File: src/rtl/instruction_fetch_if.sv
// rtl/instruction_fetch_if.sv - fetch-stage bundle: PC link, imem request/response, decode handoff
//
// Ports (signals):
//   pc_out, pc_next_in         : PC to / next PC from PC_adder
//   imem_req_valid/ready, imem_addr, imem_rsp_valid, imem_rsp_data : instruction memory
//   instr_valid, decode_ready, instr_out, instr_pc : decode handoff
//   fetch_count, instr_misaligned : status
// master: fetch stage side; slave: surrounding core / memory / decode side.
interface instruction_fetch_if;
   logic [31:0] pc_out;
   logic [31:0] pc_next_in;
   logic        imem_req_valid;
   logic        imem_req_ready;
   logic [31:0] imem_addr;
   logic        imem_rsp_valid;
   logic [31:0] imem_rsp_data;
   logic        instr_valid;
   logic        decode_ready;
   logic [31:0] instr_out;
   logic [31:0] instr_pc;
   logic [31:0] fetch_count;
   logic        instr_misaligned;

   modport master (
      output pc_out, imem_req_valid, imem_addr, instr_valid, instr_out, instr_pc,
             fetch_count, instr_misaligned,
      input  pc_next_in, imem_req_ready, imem_rsp_valid, imem_rsp_data, decode_ready
   );

   modport slave (
      input  pc_out, imem_req_valid, imem_addr, instr_valid, instr_out, instr_pc,
             fetch_count, instr_misaligned,
      output pc_next_in, imem_req_ready, imem_rsp_valid, imem_rsp_data, decode_ready
   );
endinterface

File: src/rtl/instruction_fetch.sv
// rtl/instruction_fetch.sv - SEQ core fetch stage: PC register, imem read, decode handoff
//
// Ports:
//   clk   : single rising-edge clock
//   reset : synchronous, active-high
//   bus   : instruction_fetch_if.master (PC link, imem channel, decode handoff, status)
// Parameters: RESET_PC (PC after reset), NOP_INSTR (instr_out while nothing is held).
// Optional feature macro: FETCH_MISALIGN_CHECK_EN (misaligned-PC trap to a sticky FAULT state).
module instruction_fetch #(
   parameter logic [31:0] RESET_PC  = 32'h0000_0000,
   parameter logic [31:0] NOP_INSTR = 32'h0000_0013
) (
   input  logic                  clk,
   input  logic                  reset,
   instruction_fetch_if.master   bus
);

`ifdef FETCH_MISALIGN_CHECK_EN
   typedef enum logic [2:0] {IDLE, REQ, WAIT, HOLD, FAULT} state_t;
`else
   typedef enum logic [1:0] {IDLE, REQ, WAIT, HOLD} state_t;
`endif

   state_t      state;
   state_t      state_next;
   logic [31:0] pc_q;
   logic [31:0] instr_q;
   logic [31:0] instr_pc_q;
   logic [31:0] count_q;

   // Every entry into REQ goes through here so the alignment check sees the
   // PC that the request would actually use (pc_next_in on a handshake).
`ifdef FETCH_MISALIGN_CHECK_EN
   logic [31:0] req_pc;
   state_t      req_entry;
   assign req_pc    = (state == HOLD) ? bus.pc_next_in : pc_q;
   assign req_entry = (req_pc[1:0] != 2'b00) ? FAULT : REQ;
`else
   state_t      req_entry;
   assign req_entry = REQ;
`endif

   // State register
   always_ff @(posedge clk) begin
      if (reset) state <= IDLE;
      else       state <= state_next;
   end

   // Next-state logic; FAULT (when present) falls into default and is left only by reset.
   always_comb begin
      state_next = state;
      case (state)
         IDLE:    state_next = req_entry;
         REQ:     if (bus.imem_req_ready) state_next = WAIT;
         WAIT:    if (bus.imem_rsp_valid) state_next = HOLD;
         HOLD:    if (bus.decode_ready)   state_next = req_entry;
         default: state_next = state;
      endcase
   end

   // Moore outputs decoded from the state register
   always_comb begin
      bus.imem_req_valid   = (state == REQ);
      bus.instr_valid      = (state == HOLD);
`ifdef FETCH_MISALIGN_CHECK_EN
      bus.instr_misaligned = (state == FAULT);
`else
      bus.instr_misaligned = 1'b0;
`endif
   end

   // Datapath: PC and count move only on a decode handshake, so PC_adder
   // sees a stable PC for the whole life of an instruction.
   always_ff @(posedge clk) begin
      if (reset) begin
         pc_q       <= RESET_PC;
         instr_q    <= NOP_INSTR;
         instr_pc_q <= 32'h0;
         count_q    <= 32'h0;
      end else begin
         case (state)
            WAIT: if (bus.imem_rsp_valid) begin
               instr_q    <= bus.imem_rsp_data;
               instr_pc_q <= pc_q;
            end
            HOLD: if (bus.decode_ready) begin
               pc_q    <= bus.pc_next_in;
               count_q <= count_q + 32'd1;
               instr_q <= NOP_INSTR;
            end
            default: ;
         endcase
      end
   end

   assign bus.pc_out      = pc_q;
   assign bus.instr_out   = instr_q;
   assign bus.instr_pc    = instr_pc_q;
   assign bus.fetch_count = count_q;
`ifdef FETCH_MISALIGN_CHECK_EN
   assign bus.imem_addr   = pc_q;
`else
   // Memory only ever sees word addresses; the raw PC is kept architecturally.
   assign bus.imem_addr   = {pc_q[31:2], 2'b00};
`endif

endmodule

File: src/flat_wrapper.sv
// flat-port wrapper written by rule: the top's interface ports become plain ports
module instruction_fetch_flat 
#(
   parameter logic [31:0] RESET_PC  = 32'h0000_0000,
   parameter logic [31:0] NOP_INSTR = 32'h0000_0013
)
  (clk, reset, bus_pc_out, bus_imem_req_valid, bus_imem_addr, bus_instr_valid, bus_instr_out, bus_instr_pc, bus_fetch_count, bus_instr_misaligned, bus_pc_next_in, bus_imem_req_ready, bus_imem_rsp_valid, bus_imem_rsp_data, bus_decode_ready);
  instruction_fetch_if bus_i ();
  input  logic clk;
  input  logic reset;
  output wire logic [$bits(bus_i.pc_out)-1:0] bus_pc_out;
  output wire logic [$bits(bus_i.imem_req_valid)-1:0] bus_imem_req_valid;
  output wire logic [$bits(bus_i.imem_addr)-1:0] bus_imem_addr;
  output wire logic [$bits(bus_i.instr_valid)-1:0] bus_instr_valid;
  output wire logic [$bits(bus_i.instr_out)-1:0] bus_instr_out;
  output wire logic [$bits(bus_i.instr_pc)-1:0] bus_instr_pc;
  output wire logic [$bits(bus_i.fetch_count)-1:0] bus_fetch_count;
  output wire logic [$bits(bus_i.instr_misaligned)-1:0] bus_instr_misaligned;
  input wire logic [$bits(bus_i.pc_next_in)-1:0] bus_pc_next_in;
  input wire logic [$bits(bus_i.imem_req_ready)-1:0] bus_imem_req_ready;
  input wire logic [$bits(bus_i.imem_rsp_valid)-1:0] bus_imem_rsp_valid;
  input wire logic [$bits(bus_i.imem_rsp_data)-1:0] bus_imem_rsp_data;
  input wire logic [$bits(bus_i.decode_ready)-1:0] bus_decode_ready;
  assign bus_pc_out = bus_i.pc_out;
  assign bus_imem_req_valid = bus_i.imem_req_valid;
  assign bus_imem_addr = bus_i.imem_addr;
  assign bus_instr_valid = bus_i.instr_valid;
  assign bus_instr_out = bus_i.instr_out;
  assign bus_instr_pc = bus_i.instr_pc;
  assign bus_fetch_count = bus_i.fetch_count;
  assign bus_instr_misaligned = bus_i.instr_misaligned;
  assign bus_i.pc_next_in = bus_pc_next_in;
  assign bus_i.imem_req_ready = bus_imem_req_ready;
  assign bus_i.imem_rsp_valid = bus_imem_rsp_valid;
  assign bus_i.imem_rsp_data = bus_imem_rsp_data;
  assign bus_i.decode_ready = bus_decode_ready;
  instruction_fetch #(.RESET_PC(RESET_PC), .NOP_INSTR(NOP_INSTR)) u_core (.clk(clk), .reset(reset), .bus(bus_i));
endmodule
File: config.mk
export PLATFORM = asap7
export DESIGN_NAME = instruction_fetch_flat
export DESIGN_NICKNAME = d
export VERILOG_FILES = /design/src/rtl/instruction_fetch_if.sv /design/src/rtl/instruction_fetch.sv /design/src/flat_wrapper.sv
export SDC_FILE = /design/constraint.sdc
export NUM_CORES = 1
export LEC_CHECK = 0
export ABC_CLOCK_PERIOD_IN_PS = 310
export BUFFER_PORTS_ARGS = -buffer_cell BUFx4_ASAP7_75t_R
export CAP_MARGIN = 20
export CELL_PAD_IN_SITES_DETAIL_PLACEMENT = 0
export CELL_PAD_IN_SITES_GLOBAL_PLACEMENT = 1
export CORE_MARGIN = 2.5
export CORE_UTILIZATION = 30
export CORNER = BC
export CTS_CLUSTER_DIAMETER = 5
export DETAILED_ROUTE_END_ITERATION = 10
export GPL_TIMING_DRIVEN = 0
export PLACE_DENSITY_LB_ADDON = 0.1
export SYNTH_ARGS = -nofsm -noshare
export SYNTH_HDL_FRONTEND = slang
export SYNTH_SLANG_ARGS = --single-unit
File: constraint.sdc
# times in ps, capacitances in fF
create_clock -name clk -period 310 [get_ports clk]
set_clock_uncertainty 10 [all_clocks]
set_input_delay 31 -clock clk [delete_from_list [all_inputs] [get_ports clk]]
set_output_delay 31 -clock clk [all_outputs]
set_load 2 [all_outputs]
File: asap7_excerpts/config.mk
# Some lines of asap7/config.mk
# A value set with ?= is a default, which the design's own settings replace.
export DONT_USE_CELLS          = *x1p*_ASAP7* *xp*_ASAP7*
export DONT_USE_CELLS          += SDF* ICG*
export IO_PLACER_H             ?= M4
export IO_PLACER_V             ?= M5
export MIN_ROUTING_LAYER       ?= M2
export MIN_CLK_ROUTING_LAYER   ?= M4
export MAX_ROUTING_LAYER       ?= M7
File: asap7_excerpts/tech.lef
# Some lines of asap7/lef/asap7_tech_1x_201209.lef
LAYER M2
  TYPE ROUTING ;
  DIRECTION HORIZONTAL ;
  WIDTH 0.018 ;
  PITCH 0.045 0.036 ;
END M2
LAYER M3
  TYPE ROUTING ;
  DIRECTION VERTICAL ;
  PITCH 0.036 ;
  WIDTH 0.018 ;
END M3
LAYER M4
  TYPE ROUTING ;
  DIRECTION HORIZONTAL ;
  PITCH 0.048 ;
  WIDTH 0.024 ;
END M4
LAYER M5
  TYPE ROUTING ;
  DIRECTION VERTICAL ;
  PITCH 0.048 ;
  WIDTH 0.024 ;
END M5
LAYER M6
  TYPE ROUTING ;
  DIRECTION HORIZONTAL ;
  PITCH 0.064 ;
  WIDTH 0.032 ;
END M6
LAYER M7
  TYPE ROUTING ;
  DIRECTION VERTICAL ;
  PITCH 0.064 ;
  WIDTH 0.032 ;
  TYPE ROUTING ;
  DIRECTION VERTICAL ;
END M7
# Some lines of asap7/lef/asap7sc7p5t_28_R_1x_220121a.lef
SITE asap7sc7p5t
  CLASS CORE ;
  SIZE 0.054 BY 0.270 ;
END asap7sc7p5t
File: asap7_excerpts/setRC.tcl
# Some lines of asap7/setRC.tcl
# kohm/um and fF/um, for estimates until the routed wires are extracted.
set_layer_rc -layer M2 -resistance 4.62311E-02 -capacitance 1.84542E-01
set_layer_rc -layer M3 -resistance 3.63251E-02 -capacitance 1.53955E-01
set_layer_rc -layer M4 -resistance 2.03083E-02 -capacitance 1.89434E-01
set_layer_rc -layer M5 -resistance 1.93005E-02 -capacitance 1.71593E-01
set_layer_rc -layer M6 -resistance 1.18619E-02 -capacitance 1.76146E-01
set_layer_rc -layer M7 -resistance 1.25311E-02 -capacitance 1.47030E-01
set_wire_rc -signal -resistance 3.23151E-02 -capacitance 1.73323E-01
set_wire_rc -clock -resistance 5.13971E-02 -capacitance 1.44549E-01
File: asap7_excerpts/cells.lib
/* Excerpt of the cell library that the flow read, with its values unchanged. It holds, for a
   selection of cell families, the type with the most total area after synthesis (run 1). Some cells
   of the worst setup path after synthesis (run 1) are included. Some of that path's arcs have their
   delay table, in full. The other tables are samples, cut to their first index points. All files
   have the units and conditions of the first. Other cells, attributes and tables are omitted. */
/* asap7/lib/NLDM/asap7sc7p5t_INVBUF_RVT_FF_nldm_220122.lib.gz */
library (asap7sc7p5t_INVBUF_RVT_FF_nldm_211120) {
  delay_model : table_lookup;
  capacitive_load_unit (1,ff);
  leakage_power_unit : "1pW";
  time_unit : "1ps";
  voltage_unit : "1V";
  nom_temperature : 0;
  nom_voltage : 0.77;
  operating_conditions (PVT_0P77V_0C) {
    process : 1;
    temperature : 0;
    voltage : 0.77;
  }
  cell (BUFx2_ASAP7_75t_R) {
    area : 0.0729;
    leakage_power () {
      value : 86.9786;
    }
    pin (Y) {
      direction : output;
      function : "A";
    }
    pin (A) {
      direction : input;
      capacitance : 0.577042;
      rise_capacitance : 0.577042;
      fall_capacitance : 0.576706;
    }
  }
  cell (INVx1_ASAP7_75t_R) {
    area : 0.04374;
    leakage_power () {
      value : 32.6162;
    }
    pin (Y) {
      direction : output;
      function : "!A";
    }
    pin (A) {
      direction : input;
      capacitance : 0.683716;
      rise_capacitance : 0.683678;
      fall_capacitance : 0.683716;
    }
  }
}
/* asap7/lib/NLDM/asap7sc7p5t_OA_RVT_FF_nldm_211120.lib.gz */
library (asap7sc7p5t_OA_RVT_FF_nldm_211120) {
  cell (OA211x2_ASAP7_75t_R) {
    area : 0.11664;
    leakage_power () {
      value : 109.87;
    }
    pin (Y) {
      direction : output;
      function : "(A1 * B * C) + (A2 * B * C)";
    }
    pin (A1) {
      direction : input;
      capacitance : 0.541166;
      rise_capacitance : 0.536639;
      fall_capacitance : 0.541166;
    }
    pin (A2) {
      direction : input;
      capacitance : 0.570419;
      rise_capacitance : 0.570067;
      fall_capacitance : 0.570419;
    }
    pin (B) {
      direction : input;
      capacitance : 0.437017;
      rise_capacitance : 0.437017;
      fall_capacitance : 0.430291;
    }
    pin (C) {
      direction : input;
      capacitance : 0.447261;
      rise_capacitance : 0.447261;
      fall_capacitance : 0.439142;
    }
  }
}
/* asap7/lib/NLDM/asap7sc7p5t_SIMPLE_RVT_FF_nldm_211120.lib.gz */
library (asap7sc7p5t_SIMPLE_RVT_FF_nldm_250407) {
  lu_table_template (delay_template_7x7) {
    variable_1 : input_net_transition;
    variable_2 : total_output_net_capacitance;
  }
  cell (AND2x4_ASAP7_75t_R) {
    area : 0.1458;
    pin (Y) {
      direction : output;
      function : "(A * B)";
      timing () {
        related_pin : "B";
        timing_sense : positive_unate;
        timing_type : combinational;
        cell_rise (delay_template_7x7) {
          index_1 ("5, 10, 20, 40, 80, 160, 320");
          index_2 ("2.88, 5.76, 11.52, 23.04, 46.08, 92.16, 184.32");
          values ( \
            "14.0492, 16.5452, 20.8609, 28.7808, 44.1583, 74.7182, 135.736", \
            "15.5063, 17.9984, 22.314, 30.2444, 45.6274, 76.1916, 137.231", \
            "18.0845, 20.5913, 24.9055, 32.8447, 48.2361, 78.8027, 139.829", \
            "21.4356, 23.9774, 28.3677, 36.4382, 51.8432, 82.4045, 143.436", \
            "25.8018, 28.368, 32.7724, 40.7737, 56.2754, 86.9663, 148", \
            "31.0228, 33.8, 38.2879, 46.2863, 61.7711, 92.3017, 153.415", \
            "36.722, 39.8837, 44.7788, 52.8986, 68.2832, 98.8478, 159.849" \
          );
        }
      }
    }
    pin (A) {
      direction : input;
      capacitance : 1.12829;
      rise_capacitance : 1.12829;
      fall_capacitance : 1.10568;
    }
    pin (B) {
      direction : input;
      capacitance : 1.0873;
      rise_capacitance : 1.08537;
      fall_capacitance : 1.0873;
    }
  }
  cell (XNOR2x1_ASAP7_75t_R) {
    area : 0.17496;
    pin (Y) {
      direction : output;
      function : "(A * B) + (!A * !B)";
      timing () {
        related_pin : "B";
        timing_sense : non_unate;
        timing_type : combinational;
        cell_rise (delay_template_7x7) {
          index_1 ("5, 10, 20, 40, 80, 160, 320");
          index_2 ("0.72, 1.44, 2.88, 5.76, 11.52, 23.04, 46.08");
          values ( \
            "7.48955, 9.42992, 13.1912, 20.5606, 35.1665, 64.327, 122.584", \
            "8.69749, 10.626, 14.3929, 21.7887, 36.4105, 65.5635, 123.844", \
            "10.4827, 12.7339, 16.782, 24.187, 38.8596, 68.0303, 126.346", \
            "13.1471, 15.8437, 20.5617, 28.8471, 43.7112, 72.9112, 131.223", \
            "17.0647, 20.4156, 26.1903, 36.0884, 52.9014, 82.6742, 141.003", \
            "23.2177, 27.3522, 34.4944, 46.808, 66.8938, 101.004, 160.736", \
            "32.6497, 38.0876, 47.2901, 62.5635, 87.5743, 128.546, 197.043" \
          );
        }
      }
    }
    pin (A) {
      direction : input;
      capacitance : 1.68122;
      rise_capacitance : 1.63658;
      fall_capacitance : 1.68122;
    }
    pin (B) {
      direction : input;
      capacitance : 1.69924;
      rise_capacitance : 1.68495;
      fall_capacitance : 1.69924;
    }
  }
}
/* asap7/lib/NLDM/asap7sc7p5t_SEQ_RVT_FF_nldm_220123.lib */
library (asap7sc7p5t_SEQ_RVT_FF_nldm_220123) {
  lu_table_template (delay_template_7x7) {
    variable_1 : input_net_transition;
    variable_2 : total_output_net_capacitance;
  }
  power_lut_template (passive_power_template_7x1) {
    variable_1 : input_transition_time;
  }
  cell (DFFHQNx1_ASAP7_75t_R) {
    area : 0.2916;
    leakage_power () {
      value : 150.698;
    }
    pin (QN) {
      direction : output;
      function : "IQN";
      timing () {
        related_pin : "CLK";
        timing_sense : non_unate;
        timing_type : rising_edge;
        cell_fall (delay_template_7x7) {
          index_1 ("5, 10, 20, 40, 80, 160, 320");
          index_2 ("0.72, 1.44, 2.88, 5.76, 11.52, 23.04, 46.08");
          values ( \
            "32.221, 35.789, 41.5655, 50.4255, 65.2031, 92.4605, 145.878", \
            "33.746, 37.3171, 43.095, 51.954, 66.7169, 93.9906, 147.409", \
            "36.461, 40.0331, 45.8049, 54.6668, 69.46, 96.7046, 150.123", \
            "40.3932, 43.9543, 49.7248, 58.5865, 73.3693, 100.627, 154.045", \
            "45.564, 49.1282, 54.8955, 63.7651, 78.5317, 105.809, 159.231", \
            "52.3004, 55.8437, 61.6145, 70.4879, 85.2735, 112.537, 165.966", \
            "60.604, 64.1543, 69.9242, 78.7897, 93.5819, 120.861, 174.31" \
          );
        }
      }
    }
    pin (CLK) {
      direction : input;
      capacitance : 0.52201;
      rise_capacitance : 0.517449;
      fall_capacitance : 0.52201;
      internal_power () {
        when : "(!D * !QN)";
        fall_power (passive_power_template_7x1) {
          index_1 ("5, 10, 20");
          values ( \
            "0.729938, 0.724046, 0.718802" \
          );
        }
      }
    }
    pin (D) {
      direction : input;
      capacitance : 0.62135;
      rise_capacitance : 0.62135;
      fall_capacitance : 0.619256;
    }
    ff (IQN,IQNN) {
      clocked_on : "CLK";
      next_state : "!D";
    }
  }
}
* Word-level counts from Yosys, hierarchy flattened *
Index checks and enable logic that the tools add are counted.
Widths: inputs -> output; s select.

storage, ports and cells
  logic and storage cells = 25
  register bits = 130

operators by class
  reductions and logical operators = 6
  mux-type cells = 7
  equal/unequal tests = 6
  add/subtract/negate cells = 1

operators with widths
  operator               number
  $mux 32                2
  $pmux 32 s2            1
  $add 32x1->32 const B  1
  $pmux 2 s4             1
  $mux 2                 3
  $reduce_and 3->1       2
  $eq 2x2->1 const B     2
  $ne 2x1->1 const B     2
  $reduce_and 2->1       2
  $eq 2x1->1 const B     1
  $logic_not 2->1        1
  $ne 2x2->1 const B     1
  $reduce_bool 2->1      1

* Depth between registers and ports, before layout *
Gate-level depths: netlist (run 1).

  word-level depth = 3
  gate-level depth with buffers = 7
  mapped depth without buffers = 6

* Least setup slack after synthesis (run 1) *
No wires, ideal clock.

  kind = flip-flop to flip-flop
  from = register u_core.count_q[3] (netlist: u_core.bus.fetch_count[3])
  to = register u_core.count_q[28] (netlist: u_core.bus.fetch_count[28])
  arrival time = 194.6 ps
  cell stages (with the launch flop) = 7
  setup time = 14.9 ps
  path slack = 90.5 ps
  clock period less this slack = 219.5 ps
  cells stage by stage = DFFHQNx1 OR4x1 OR5x1 BUFx6f OR5x1 XNOR2x1 AND2x4

between the ends
  cells in the longest elaborated chain, start to end = 1

ends and longest elaborated chain
  item                    RTL line                 RTL
  from (decl)             instruction_fetch.sv:29  logic [31:0] count_q;
  from (signal assigned)  instruction_fetch.sv:88  count_q <= count_q + 32'd1;
  $add 32x1->32           instruction_fetch.sv:88

Every way passes these cells.
A chain may end at the register's enable or synchronous reset.

* Final worst setup path (run 1) *
  from = register u_core.state[1]
  to = output bus_instr_valid

between the ends
  cells in the longest elaborated chain, start to end = 1

ends and longest elaborated chain
  item                    RTL line                 RTL
  from (decl)             instruction_fetch.sv:24  state_t state;
  from (signal assigned)  instruction_fetch.sv:46  else state <= state_next;
  $eq 2x2->1              instruction_fetch.sv:64  bus.instr_valid = (state == HOLD);
  to (decl)               flat_wrapper.sv:14       output wire logic [$bits(bus_i.instr_valid)-1:0] bus_instr_valid;

Every way passes these cells.

* The excerpt's cells in the synthesized netlist (run 1) *
cells by type
  library cell                   number  area (um^2)
  DFFHQNx1                       130     37.908
  OA211x2                        64      7.465
  INVx1                          135     5.905
  BUFx2                          71      5.176
  XNOR2x1                        6       1.050
  AND2x4                         1       0.146
  types not in the excerpt (21)  257     26.098
  all cells                      664     83.748

* Worst setup path after synthesis (run 1), arc by arc *
No wires, ideal clock.

start of the path
  kind = flip-flop to flip-flop
  launch clock arrival = 0.0 ps

arcs
  library cell  timing arc  transitions   input slew (ps)  fanout  load (fF)  cell delay (ps)  output arrival (ps)
  DFFHQNx1      CLK to QN   rise to fall  0.0              6       4.27       44.3             44.3
  OR4x1         A to Y      fall to fall  31.2             4       2.40       34.3             78.6
  OR5x1         E to Y      fall to fall  18.7             1       1.33       36.3             114.9
  BUFx6f        A to Y      fall to fall  14.7             10      7.13       17.1             132.0
  OR5x1         E to Y      fall to fall  9.6              1       1.70       36.4             168.4
  XNOR2x1       B to Y      fall to rise  16.7             1       1.09       11.0             179.4
  AND2x4        B to Y      rise to rise  16.5             1       0.62       15.2             194.6

at the end point
  arrival time = 194.6 ps
  data required time = 285.1 ps
  path slack = 90.5 ps

==> qor.csv, run 1 <==
stage,metric,value,unit
critical_path,CP Cell Sequence,"OR2x2, INVx2, BUFx2, BUFx4",
yosys,Synth top cells by count,"135 x INVx1, 130 x DFFHQNx1, 71 x BUFx2, 64 x OA211x2, 50 x AND2x2",
floorplan,Die Wd,21.7,um
floorplan,IO Count,232,
power_and_ir_drop,Net Sw Frac,0.234,
global_routing,vias in the first global route,6991,
clock_tree,Post-CTS Resized,0,
placed_design,routability cong.,0.521,
timing,count of pins over their slew limit,0,
clock_tree,CTS tree,built,
layout,Post-Layout Cell Count,1168,
yosys,Syn Inst Count,664,
yosys,Post-synth top flop,DFFHQNx1,
critical_path,Crit Path Class,reg2out,
timing,Rel. slew slack,0.793,
yosys,post-synth top area share,0.453,
layout,Final nets,1103,
outcome,status,finished clean,
yosys,dominant cell type by area after synthesis,DFFHQNx1,
timing,worst slew pin tran,66.3,ps
timing,final number of hold-violating endpoints,0,
floorplan,starting density of the core,0.306,
route,DRT antenna net count,0,
global_routing,global-route wire length before repair,4.02,mm
yosys,simple-gate share of the synthesized area,0.181,
yosys,"top cells by area, synth","DFFHQNx1 45%, OA211x2 8.9%, INVx1 7.1%, BUFx2 6.2%, AND2x2 5.2%",
power_and_ir_drop,Leakage,89.8,nW
yosys,sequential fraction of the synthesis area,0.453,
yosys,Synth Cell Area,83.7,um2
timing,Tcrit/Tclk final,0.804,
floorplan,core region area,274,um2
layout,Final Instance Area,125,um2
timing,post-layout min period,249,ps
clock_tree,cts bufs inserted,17,
yosys,Ys Warns,1,
route,drt first-iter violations,146,
floorplan,die area,471,um2
yosys,compound-gate portion of the synthesized area,0.189,
clock_tree,CTS max path bufs,2,
clock_tree,Post-CTS Setup Bufs,0,
timing,post-route setup TNS,0,ps
clock_tree,CTS HTree Levels,4,
placed_design,# placed instances,1015,
critical_path,CP Capture Type,primary output,
yosys,asr flop ratio synth,0,
global_routing,total gr overflow,0,
floorplan,Site Rows,61,
yosys,post-synthesis xor/xnor area fraction,0.0413,
run,maxcap violations,0,
min_path,Hold Path Class,in2reg,
placed_design,Post-DP HPWL,2.16,mm
power_and_ir_drop,logic gate share of total power,0.122,
clock_tree,clk slew on worst S/H paths,11,ps
placed_design,PortBufs,227,
timing,Final setup viols,0,
route,wl on M2,1.03,mm
yosys,top-count cell post-synth,INVx1,
yosys,register bit total from synthesis,130,
clock_tree,cts hold-fix bufs,115,
timing,FMAX,4010,MHz
timing,RSZ-0062 raised after global routing,no,
route,Avg WL per Cell,2.32,um
power_and_ir_drop,P_int,1.19,mW
critical_path,CP peak stage delay,46,ps
yosys,syn_area_per_cell,0.126,um2
critical_path,"Arr. time, crit path",208,ps
route,WL M3,1.21,mm
route,DR vias,7112,
layout,# diodes,0,
yosys,Netlist cell types,27,
layout,Fillers,1476,
route,drt pass-1 iters,3,
power_and_ir_drop,register share of total power,0.426,
clock_tree,root buf cell,BUFx4,
layout,Area growth syn-to-layout,49.0,%
power_and_ir_drop,clock network power share,0.452,
layout,share of cells above drive strength 1,0.576,
critical_path,maximum fanout along the worst path,10,
route,Vias/cell,6.09,
yosys,post-synthesis adder-cell area fraction,0,
route,Post-Route WL,2.71,mm
route,WL M4,269,um
critical_path,crit start category,flip-flop,
global_routing,largest net degree at the start of global routing,17,
power_and_ir_drop,VDD IR max,0.00448,V
critical_path,slowest cell on the critical path,DFFHQNx1,
yosys,main combinational cell family by area after synthesis,compound AO/OA/AOI/OAI gates,
clock_tree,clk sinks,130,
floorplan,overall die height,21.7,um
placed_design,placed cell areas,111,um2
power_and_ir_drop,P_sw,0.364,mW
clock_tree,Skew-Pair Late Insertion Delay,63,ps
critical_path,Worst EP required,269,ps
power_and_ir_drop,P per Cell Area,12500,nW/um2
global_routing,gr usage total,0.0680,
route,DRC Markers,0,
## state kept, by name, indices dropped and copies added, names as in the netlist
| name | cells |
|---|---|
| u_core.bus.fetch_count | 32 |
| u_core.bus.instr_out | 32 |
| u_core.bus.instr_pc | 32 |
| u_core.bus.pc_out | 32 |
| u_core.state | 2 |
## cell families (layout without fill, tap and decap cells)
| logic type | Yosys count | count (layout) |
|---|---|---|
| AO/OA/AOI/OAI | 140 | 140 |
| XOR/XNOR | 21 | 21 |
| flip-flops | 130 | 130 |
| buffers and inverters | 209 | 589 |
| other | 1 | 3 |
| AND/OR/NAND/NOR | 163 | 163 |
## cells in the final DEF (no fill, tap or decap), drive strengths merged
cell type	instances
AND2	51
AND3	11
AO21	33
AO22	32
AOI21	4
BUF	443
DFFHQN	130
INV	146
NAND2	41
OA211	64
OAI21	7
OR2	8
OR3	27
OR4	17
OR5	8
TIELO	3
XNOR2	21
## critical path, delay by kind of cell, from the launching register on
family / cells / cell delay (ps)
simple gates: 1 / 28
buf+inv: 3 / 69
flops: 1 / 46
## routing by layer
| metal | up-vias | global-route usage | part of all wire |
|---|---|---|---|
| M1 | 2854 | - | - |
| M2 | 3723 | 0.133 | 0.38 |
| M3 | 376 | 0.130 | 0.44 |
| M4 | 157 | 0.0388 | 0.099 |
| M5 | 2 | 0.0325 | 0.076 |
| M6 | 0 | 0.000380 | 0.00037 |
| M7 | - | 0 | 0 |
## final timing paths
check / startpoint / end / cells past startpoint / slack, ps
max: u_core.state[1] / bus_instr_valid / 4 / 61
min: bus_imem_rsp_data[4] / u_core.bus.instr_out[4] / 5 / 3
max reg2reg: u_core.bus.fetch_count[8] / u_core.bus.fetch_count[18] / 6 / 71
min reg2reg: u_core.bus.instr_out[0] / u_core.bus.instr_out[0] / 2 / 37
## layout make-up
cell class              count  area, um2  share of cell area
plain buffers              73       5.41              0.0434
clock buffers              21       4.43              0.0355
clock inverters            10      0.860             0.00690
inverters                 136       5.96              0.0478
multi-input cells         324       34.4               0.276
flip-flops and latches    130       37.9               0.304
well taps                 122       3.56              0.0285
tie cells                   3      0.131             0.00105
repair buffers            349       32.1               0.257
## stage by stage
stage               utilization  power, mW  hold slack, ps  setup slack [ps]
finish                    0.455       1.56            2.70              60.7
global route              0.455       1.60         0.00660              51.8
CTS                       0.454       1.57          0.0371              59.2
detailed placement        0.404      0.840            36.7              79.7
global placement          0.404      0.839            36.7              80.7
floorplan                     -      0.762            15.7              90.5
## power by group through the flow
stage | Sequential [mW] | Clock (mW) | Combinational, mW
2_1_floorplan | 0.682 | 0 | 0.0800
3_3_place_gp | 0.683 | 0 | 0.156
3_5_place_dp | 0.683 | 0 | 0.157
4_1_cts | 0.663 | 0.713 | 0.190
5_1_grt | 0.663 | 0.734 | 0.199
6_report | 0.663 | 0.703 | 0.190
Note: power is estimated with default switching activity, not from simulation.
==> run 2, diff against run 1 <==
--- a/config.mk
+++ b/config.mk
@@ -5,7 +5,8 @@
 export SDC_FILE = /design/constraint.sdc
 export NUM_CORES = 1
 export LEC_CHECK = 0
-export ABC_CLOCK_PERIOD_IN_PS = 310
+export ABC_AREA = 1
+export ABC_CLOCK_PERIOD_IN_PS = 251
 export BUFFER_PORTS_ARGS = -buffer_cell BUFx4_ASAP7_75t_R
 export CAP_MARGIN = 20
 export CELL_PAD_IN_SITES_DETAIL_PLACEMENT = 0
==> constraint.sdc (replaced) <==
# times in ps, capacitances in fF
create_clock -name clk -period 251 [get_ports clk]
set_clock_uncertainty 10 [all_clocks]
set_input_delay 25.1 -clock clk [delete_from_list [all_inputs] [get_ports clk]]
set_output_delay 25.1 -clock clk [all_outputs]
set_load 2 [all_outputs]
==> qor.csv, run 2 <==
stage,metric,value,unit
outcome,status,finished clean,
clock_tree,CTS max path bufs,2,
layout,Area growth syn-to-layout,51.6,%
clock_tree,cts bufs inserted,17,
yosys,dominant cell type by area after synthesis,DFFHQNx1,
yosys,Netlist cell types,28,
floorplan,die area,509,um2
timing,Final setup viols,0,
critical_path,CP Capture Type,flip-flop,
timing,count of pins over their slew limit,0,
yosys,syn_area_per_cell,0.121,um2
timing,RSZ-0062 raised after global routing,no,
yosys,asr flop ratio synth,0,
critical_path,largest delay contributor family on the critical path,buffers and inverters,
min_path,Hold Path Sink,u_core.state[0],
route,Avg WL per Cell,2.16,um
critical_path,worst r2r path cells,9,
timing,FMAX,4300,MHz
critical_path,RR Startpoint,u_core.state[1],
layout,# diodes,0,
critical_path,CP peak stage delay,46,ps
critical_path,FF-to-FF End,u_core.bus.instr_out[29],
clock_tree,CTS HTree Levels,4,
critical_path,crit path buf inv count,5,
clock_tree,CTS tree,built,
clock_tree,clk sinks,130,
yosys,"top cells by area, synth","DFFHQNx1 41%, OA21x2 15%, NOR2x1 10%, INVx1 6.9%, NAND2x1 5.1%",
route,DR vias,7661,
layout,Final Instance Area,140,um2
floorplan,Site Rows,64,
global_routing,gr usage total,0.0690,
route,drt pass-1 iters,4,
timing,final number of hold-violating endpoints,0,
layout,Final nets,1275,
power_and_ir_drop,P per Cell Area,14500,nW/um2
critical_path,CP Cell Sequence,"INVx1, AND3x1, BUFx2, NOR2x1, BUFx3, AOI22x1, BUFx2, NOR2x1, BUFx2",
global_routing,vias in the first global route,7612,
clock_tree,Skew-Pair Late Insertion Delay,63,ps
global_routing,global-route wire length before repair,4.34,mm
layout,share of cells above drive strength 1,0.561,
yosys,Syn Inst Count,765,
route,Post-Route WL,2.92,mm
global_routing,total gr overflow,0,
timing,Tcrit/Tclk final,0.926,
critical_path,slowest cell on the critical path,DFFHQNx1,
layout,Post-Layout Cell Count,1347,
placed_design,placed cell areas,120,um2
yosys,top-count cell post-synth,INVx1,
yosys,Post-synth top flop,DFFHQNx1,
critical_path,Worst path most repeated cell,BUFx2,
critical_path,reg2reg setup slack,19,ps
timing,Rel. slew slack,0.828,
timing,post-layout min period,232,ps
route,wl on M2,1.11,mm
layout,most frequent cells in the layout,"253 x BUFx2, 229 x BUFx4, 146 x INVx1",
timing,worst hold slack,4.05,ps
placed_design,routability cong.,0.527,
min_path,Hold Path Class,in2reg,
route,WL M4,252,um
timing,worst slew pin tran,55.1,ps
floorplan,Die Wd,22.6,um
power_and_ir_drop,VDD IR max,0.00642,V
critical_path,maximum fanout along the worst path,10,
route,DRC Markers,0,
global_routing,largest net degree at the start of global routing,17,
floorplan,starting density of the core,0.306,
run,maxcap violations,0,
critical_path,"Arr. time, crit path",280,ps
min_path,Hold Path Origin,bus_imem_req_ready,
route,Vias/cell,5.69,
route,DRT antenna net count,0,
clock_tree,Post-CTS Setup Bufs,0,
yosys,Synth Cell Area,92.5,um2
yosys,post-synth top area share,0.410,
clock_tree,clk slew on worst S/H paths,13,ps
floorplan,core region area,302,um2
yosys,Synth top cells by count,"146 x INVx1, 137 x OA21x2, 130 x DFFHQNx1, 107 x NOR2x1, 60 x BUFx2",
floorplan,IO Count,232,
critical_path,Crit Path Class,reg2reg,
power_and_ir_drop,Leakage,96.9,nW
placed_design,# placed instances,1122,
yosys,Ys Warns,1,
clock_tree,Post-CTS Resized,0,
layout,Fillers,1744,
yosys,register bit total from synthesis,130,
timing,post-route setup TNS,0,ps
min_path,Hold Crit Depth,5,
layout,"most common cell after layout, fill and taps aside",BUFx2,
yosys,sequential fraction of the synthesis area,0.410,
placed_design,Post-DP HPWL,2.26,mm
route,WL M3,1.35,mm
critical_path,Worst EP required,299,ps
placed_design,PortBufs,227,
route,drt first-iter violations,75,
layout,Util after Layout,0.464,
clock_tree,root buf cell,BUFx4,
critical_path,crit start category,flip-flop,
floorplan,overall die height,22.6,um
-- run 2: cell types whose count changed after synthesis, sizes merged, moves of 17 or more --
cell	previous run	this run
AOI22	0	29
OA21	0	137
OR3	27	1
AO22	32	1
OA211	64	0
OR4	17	0
AO21	33	9
NOR2	0	108
XNOR2	21	0
AND2	51	17
-- run 2: worst min-delay path: cells and delay by family --
| kind | cells | cell delay (ps) |
|---|---|---|
| compound gates | 2 | 30 |
| buf+inv | 3 | 32 |
-- run 2: where the power goes --
part / leakage, nW / internal [mW] / switching [mW]
Clock: 5.03 / 0.504 / 0.395
Combinational: 70.6 / 0.180 / 0.127
Sequential: 21.3 / 0.816 / 0.00774
Total: 96.9 / 1.50 / 0.529
-- run 2: how the worst max path moves through the flow --
stage / from / to / slack, ps / cells after the start
after CTS: u_core.state[1] / u_core.bus.instr_out[30] / 18 / 9
after global placement: u_core.bus.fetch_count[0] / u_core.bus.fetch_count[16] / 36 / 7
after detailed placement: u_core.bus.fetch_count[0] / u_core.bus.fetch_count[16] / 34 / 7
after global routing: u_core.state[1] / u_core.bus.instr_out[19] / 7 / 9
after floorplan: u_core.state[0] / u_core.bus.fetch_count[12] / 52 / 7
final: u_core.state[1] / u_core.bus.instr_out[29] / 19 / 9
-- run 2: kinds of logic after synthesis --
family,share of synthesized area
AO/OA/AOI/OAI,0.238
other,0.000473
flip-flops,0.410
buffers and inverters,0.131
AND/OR/NAND/NOR,0.220
-- run 2: cell type report --
type	instances	area [um2]	area share
Multi-Input combinational cell	414	42.4	0.303
Sequential cell	130	37.9	0.270
Timing Repair Buffer	420	37.2	0.266
Inverter	148	6.53	0.0466
Buffer	72	5.61	0.0400
Clock buffer	20	4.16	0.0296
Tap cell	128	3.73	0.0266
Clock inverter	12	2.49	0.0178
Tie cell	3	0.131	0.000936
-- run 2: metrics by stage --
stage          power [mW]  worst slack [ps]
6_report             2.03              18.5
3_3_place_gp         1.10              35.7
5_1_grt              2.09              6.89
4_1_cts              2.05              17.7
3_5_place_dp         1.10              34.5
2_1_floorplan       0.991              51.6
-- run 2: repair_timing --
action / CTS / global route
setup endpoints to repair: 0 / 0
hold buffers: 193 / 0
hold endpoints to repair: 77 / 0
-- run 2: metal layers --
metal	vias to the layer above	track usage	share of wire
M3	327	0.138	0.46
M6	0	0	0
M2	3950	0.136	0.38
M4	155	0.0346	0.086
M5	0	0.0279	0.071
M1	3229	-	-
M7	-	0	0
==> run 3, diff against run 2 <==
--- a/config.mk
+++ b/config.mk
@@ -17,6 +17,7 @@
 export CTS_CLUSTER_DIAMETER = 5
 export DETAILED_ROUTE_END_ITERATION = 10
 export GPL_TIMING_DRIVEN = 0
+export MAX_ROUTING_LAYER = M5
 export PLACE_DENSITY_LB_ADDON = 0.1
 export SYNTH_ARGS = -nofsm -noshare
 export SYNTH_HDL_FRONTEND = slang
==> qor.csv, run 3 (synthesis results as in run 2) <==
stage,metric,value,unit
outcome,status,finished clean,
route,drt pass-1 iters,4,
critical_path,CP Cell Sequence,"INVx1, AND3x1, BUFx2, NOR2x1, BUFx3, AOI22x1, BUFx2, NOR2x1, BUFx2",
timing,Tcrit/Tclk final,0.926,
critical_path,maximum fanout along the worst path,10,
route,DRT antenna net count,0,
critical_path,Worst EP required,298,ps
critical_path,CP Capture Type,flip-flop,
timing,worst hold slack,4.05,ps
placed_design,routability cong.,0.549,
power_and_ir_drop,P_sw,0.528,mW
floorplan,die area,509,um2
timing,post-layout min period,232,ps
critical_path,FF-to-FF End,u_core.bus.instr_out[14],
placed_design,PortBufs,227,
floorplan,overall die height,22.6,um
route,drt first-iter violations,85,
critical_path,crit path to,u_core.bus.instr_out[14],
clock_tree,root buf cell,BUFx4,
timing,post-route setup TNS,0,ps
route,DR vias,7651,
clock_tree,cts hold-fix bufs,193,
critical_path,CP peak stage delay,46,ps
power_and_ir_drop,clock network power share,0.443,
power_and_ir_drop,Net Sw Frac,0.260,
layout,Final nets,1275,
clock_tree,CTS max path bufs,2,
timing,RSZ-0062 raised after global routing,no,
global_routing,global-route wire length before repair,4.35,mm
floorplan,IO Count,232,
floorplan,Die Wd,22.6,um
layout,Area growth syn-to-layout,51.6,%
global_routing,total gr overflow,0,
global_routing,gr usage total,0.0898,
min_path,Hold Path Origin,bus_imem_req_ready,
clock_tree,clk slew on worst S/H paths,13,ps
critical_path,worst r2r path cells,9,
global_routing,largest net degree at the start of global routing,17,
timing,count of pins over their slew limit,0,
timing,PnR worst setup slack,18.6,ps
layout,most frequent cells in the layout,"253 x BUFx2, 229 x BUFx4, 146 x INVx1",
layout,"most common cell after layout, fill and taps aside",BUFx2,
critical_path,Crit Path Class,reg2reg,
power_and_ir_drop,P per Cell Area,14500,nW/um2
power_and_ir_drop,VDD IR max,0.00640,V
power_and_ir_drop,Leakage,96.9,nW
critical_path,Crit. Startpoint,u_core.state[1],
placed_design,pre-CTS setup slack,34.4,ps
critical_path,crit start category,flip-flop,
layout,# diodes,0,
floorplan,starting density of the core,0.306,
clock_tree,clk sinks,130,
critical_path,"Arr. time, crit path",280,ps
critical_path,Worst path most repeated cell,BUFx2,
critical_path,slowest cell on the critical path,DFFHQNx1,
clock_tree,Skew-Pair Late Insertion Delay,63,ps
timing,Rel. slew slack,0.827,
clock_tree,Post-CTS Setup Bufs,0,
clock_tree,cts bufs inserted,17,
critical_path,RR Startpoint,u_core.state[1],
layout,share of cells above drive strength 1,0.561,
floorplan,core region area,302,um2
timing,FMAX,4300,MHz
timing,final number of hold-violating endpoints,0,
run,maxcap violations,0,
route,Post-Route WL,2.91,mm
global_routing,vias in the first global route,7566,
timing,Final setup viols,0,
placed_design,Post-DP HPWL,2.26,mm
clock_tree,CTS HTree Levels,4,
route,DRC Markers,0,
layout,Fillers,1744,
clock_tree,CTS tree,built,
timing,worst slew pin tran,55.3,ps
min_path,Hold Path Class,in2reg,
floorplan,Site Rows,64,
power_and_ir_drop,register share of total power,0.406,
critical_path,reg2reg setup slack,19,ps
power_and_ir_drop,P_int,1.50,mW
route,Vias/cell,5.68,
clock_tree,Post-CTS Resized,0,
power_and_ir_drop,logic gate share of total power,0.151,
route,Avg WL per Cell,2.16,um
[run 3: cell counts in the layout (fill, tap and decap cells not counted)]
No cell type changed its count.
[run 3: layer usage]
layer	routed length (um)	global-route usage	vias to the layer above
M1	-	-	3229
M2	1120	0.139	3928
M3	1350	0.140	343
M4	244	0.0323	151
M5	193	0.0257	0
M6	0	-	0
M7	0	-	-
[run 3: final cells by class]
| type | instances | area, um2 | share of cell area |
|---|---|---|---|
| tie cells | 3 | 0.131 | 0.000936 |
| repair buffers | 420 | 37.2 | 0.266 |
| plain buffers | 72 | 5.61 | 0.0400 |
| multi-input cells | 414 | 42.4 | 0.303 |
| clock inverters | 12 | 2.49 | 0.0178 |
| well taps | 128 | 3.73 | 0.0266 |
| flip-flops and latches | 130 | 37.9 | 0.270 |
| clock buffers | 20 | 4.16 | 0.0296 |
| inverters | 148 | 6.53 | 0.0466 |
[run 3: how the worst min path moves through the flow]
stage | slack, ps | depth (start not counted) | to
2_1_floorplan | 18 | 2 | u_core.bus.instr_out[10]
3_3_place_gp | 33 | 1 | u_core.bus.fetch_count[6]
3_5_place_dp | 33 | 1 | u_core.bus.fetch_count[6]
4_1_cts | 2 | 6 | u_core.state[1]
5_1_grt | 2 | 5 | u_core.state[0]
6_report | 4 | 5 | u_core.state[0]
[run 3: power groups by stage]
stage | clock network [mW] | registers [mW] | logic (mW)
after floorplan | 0 | 0.848 | 0.142
after global placement | 0 | 0.849 | 0.249
after detailed placement | 0 | 0.849 | 0.249
after CTS | 0.916 | 0.824 | 0.311
after global routing | 0.942 | 0.823 | 0.323
final | 0.898 | 0.823 | 0.307
[run 3: stage by stage]
| stage | power, mW | area [um2] | cells | utilization |
|---|---|---|---|---|
| after floorplan | 0.991 | 92.6 | 767 | - |
| after global placement | 1.10 | 120 | 1122 | 0.395 |
| after detailed placement | 1.10 | 120 | 1122 | 0.395 |
| after CTS | 2.05 | 140 | 1347 | 0.464 |
| after global routing | 2.09 | 140 | 1347 | 0.464 |
| final | 2.03 | 140 | 1347 | 0.464 |
[run 3: critical path, delay by kind of cell, from the launching register on]
family,cells,cell delay [ps]
simple gates,3,49
compound gates,1,15
buf+inv,5,102
flops,1,46
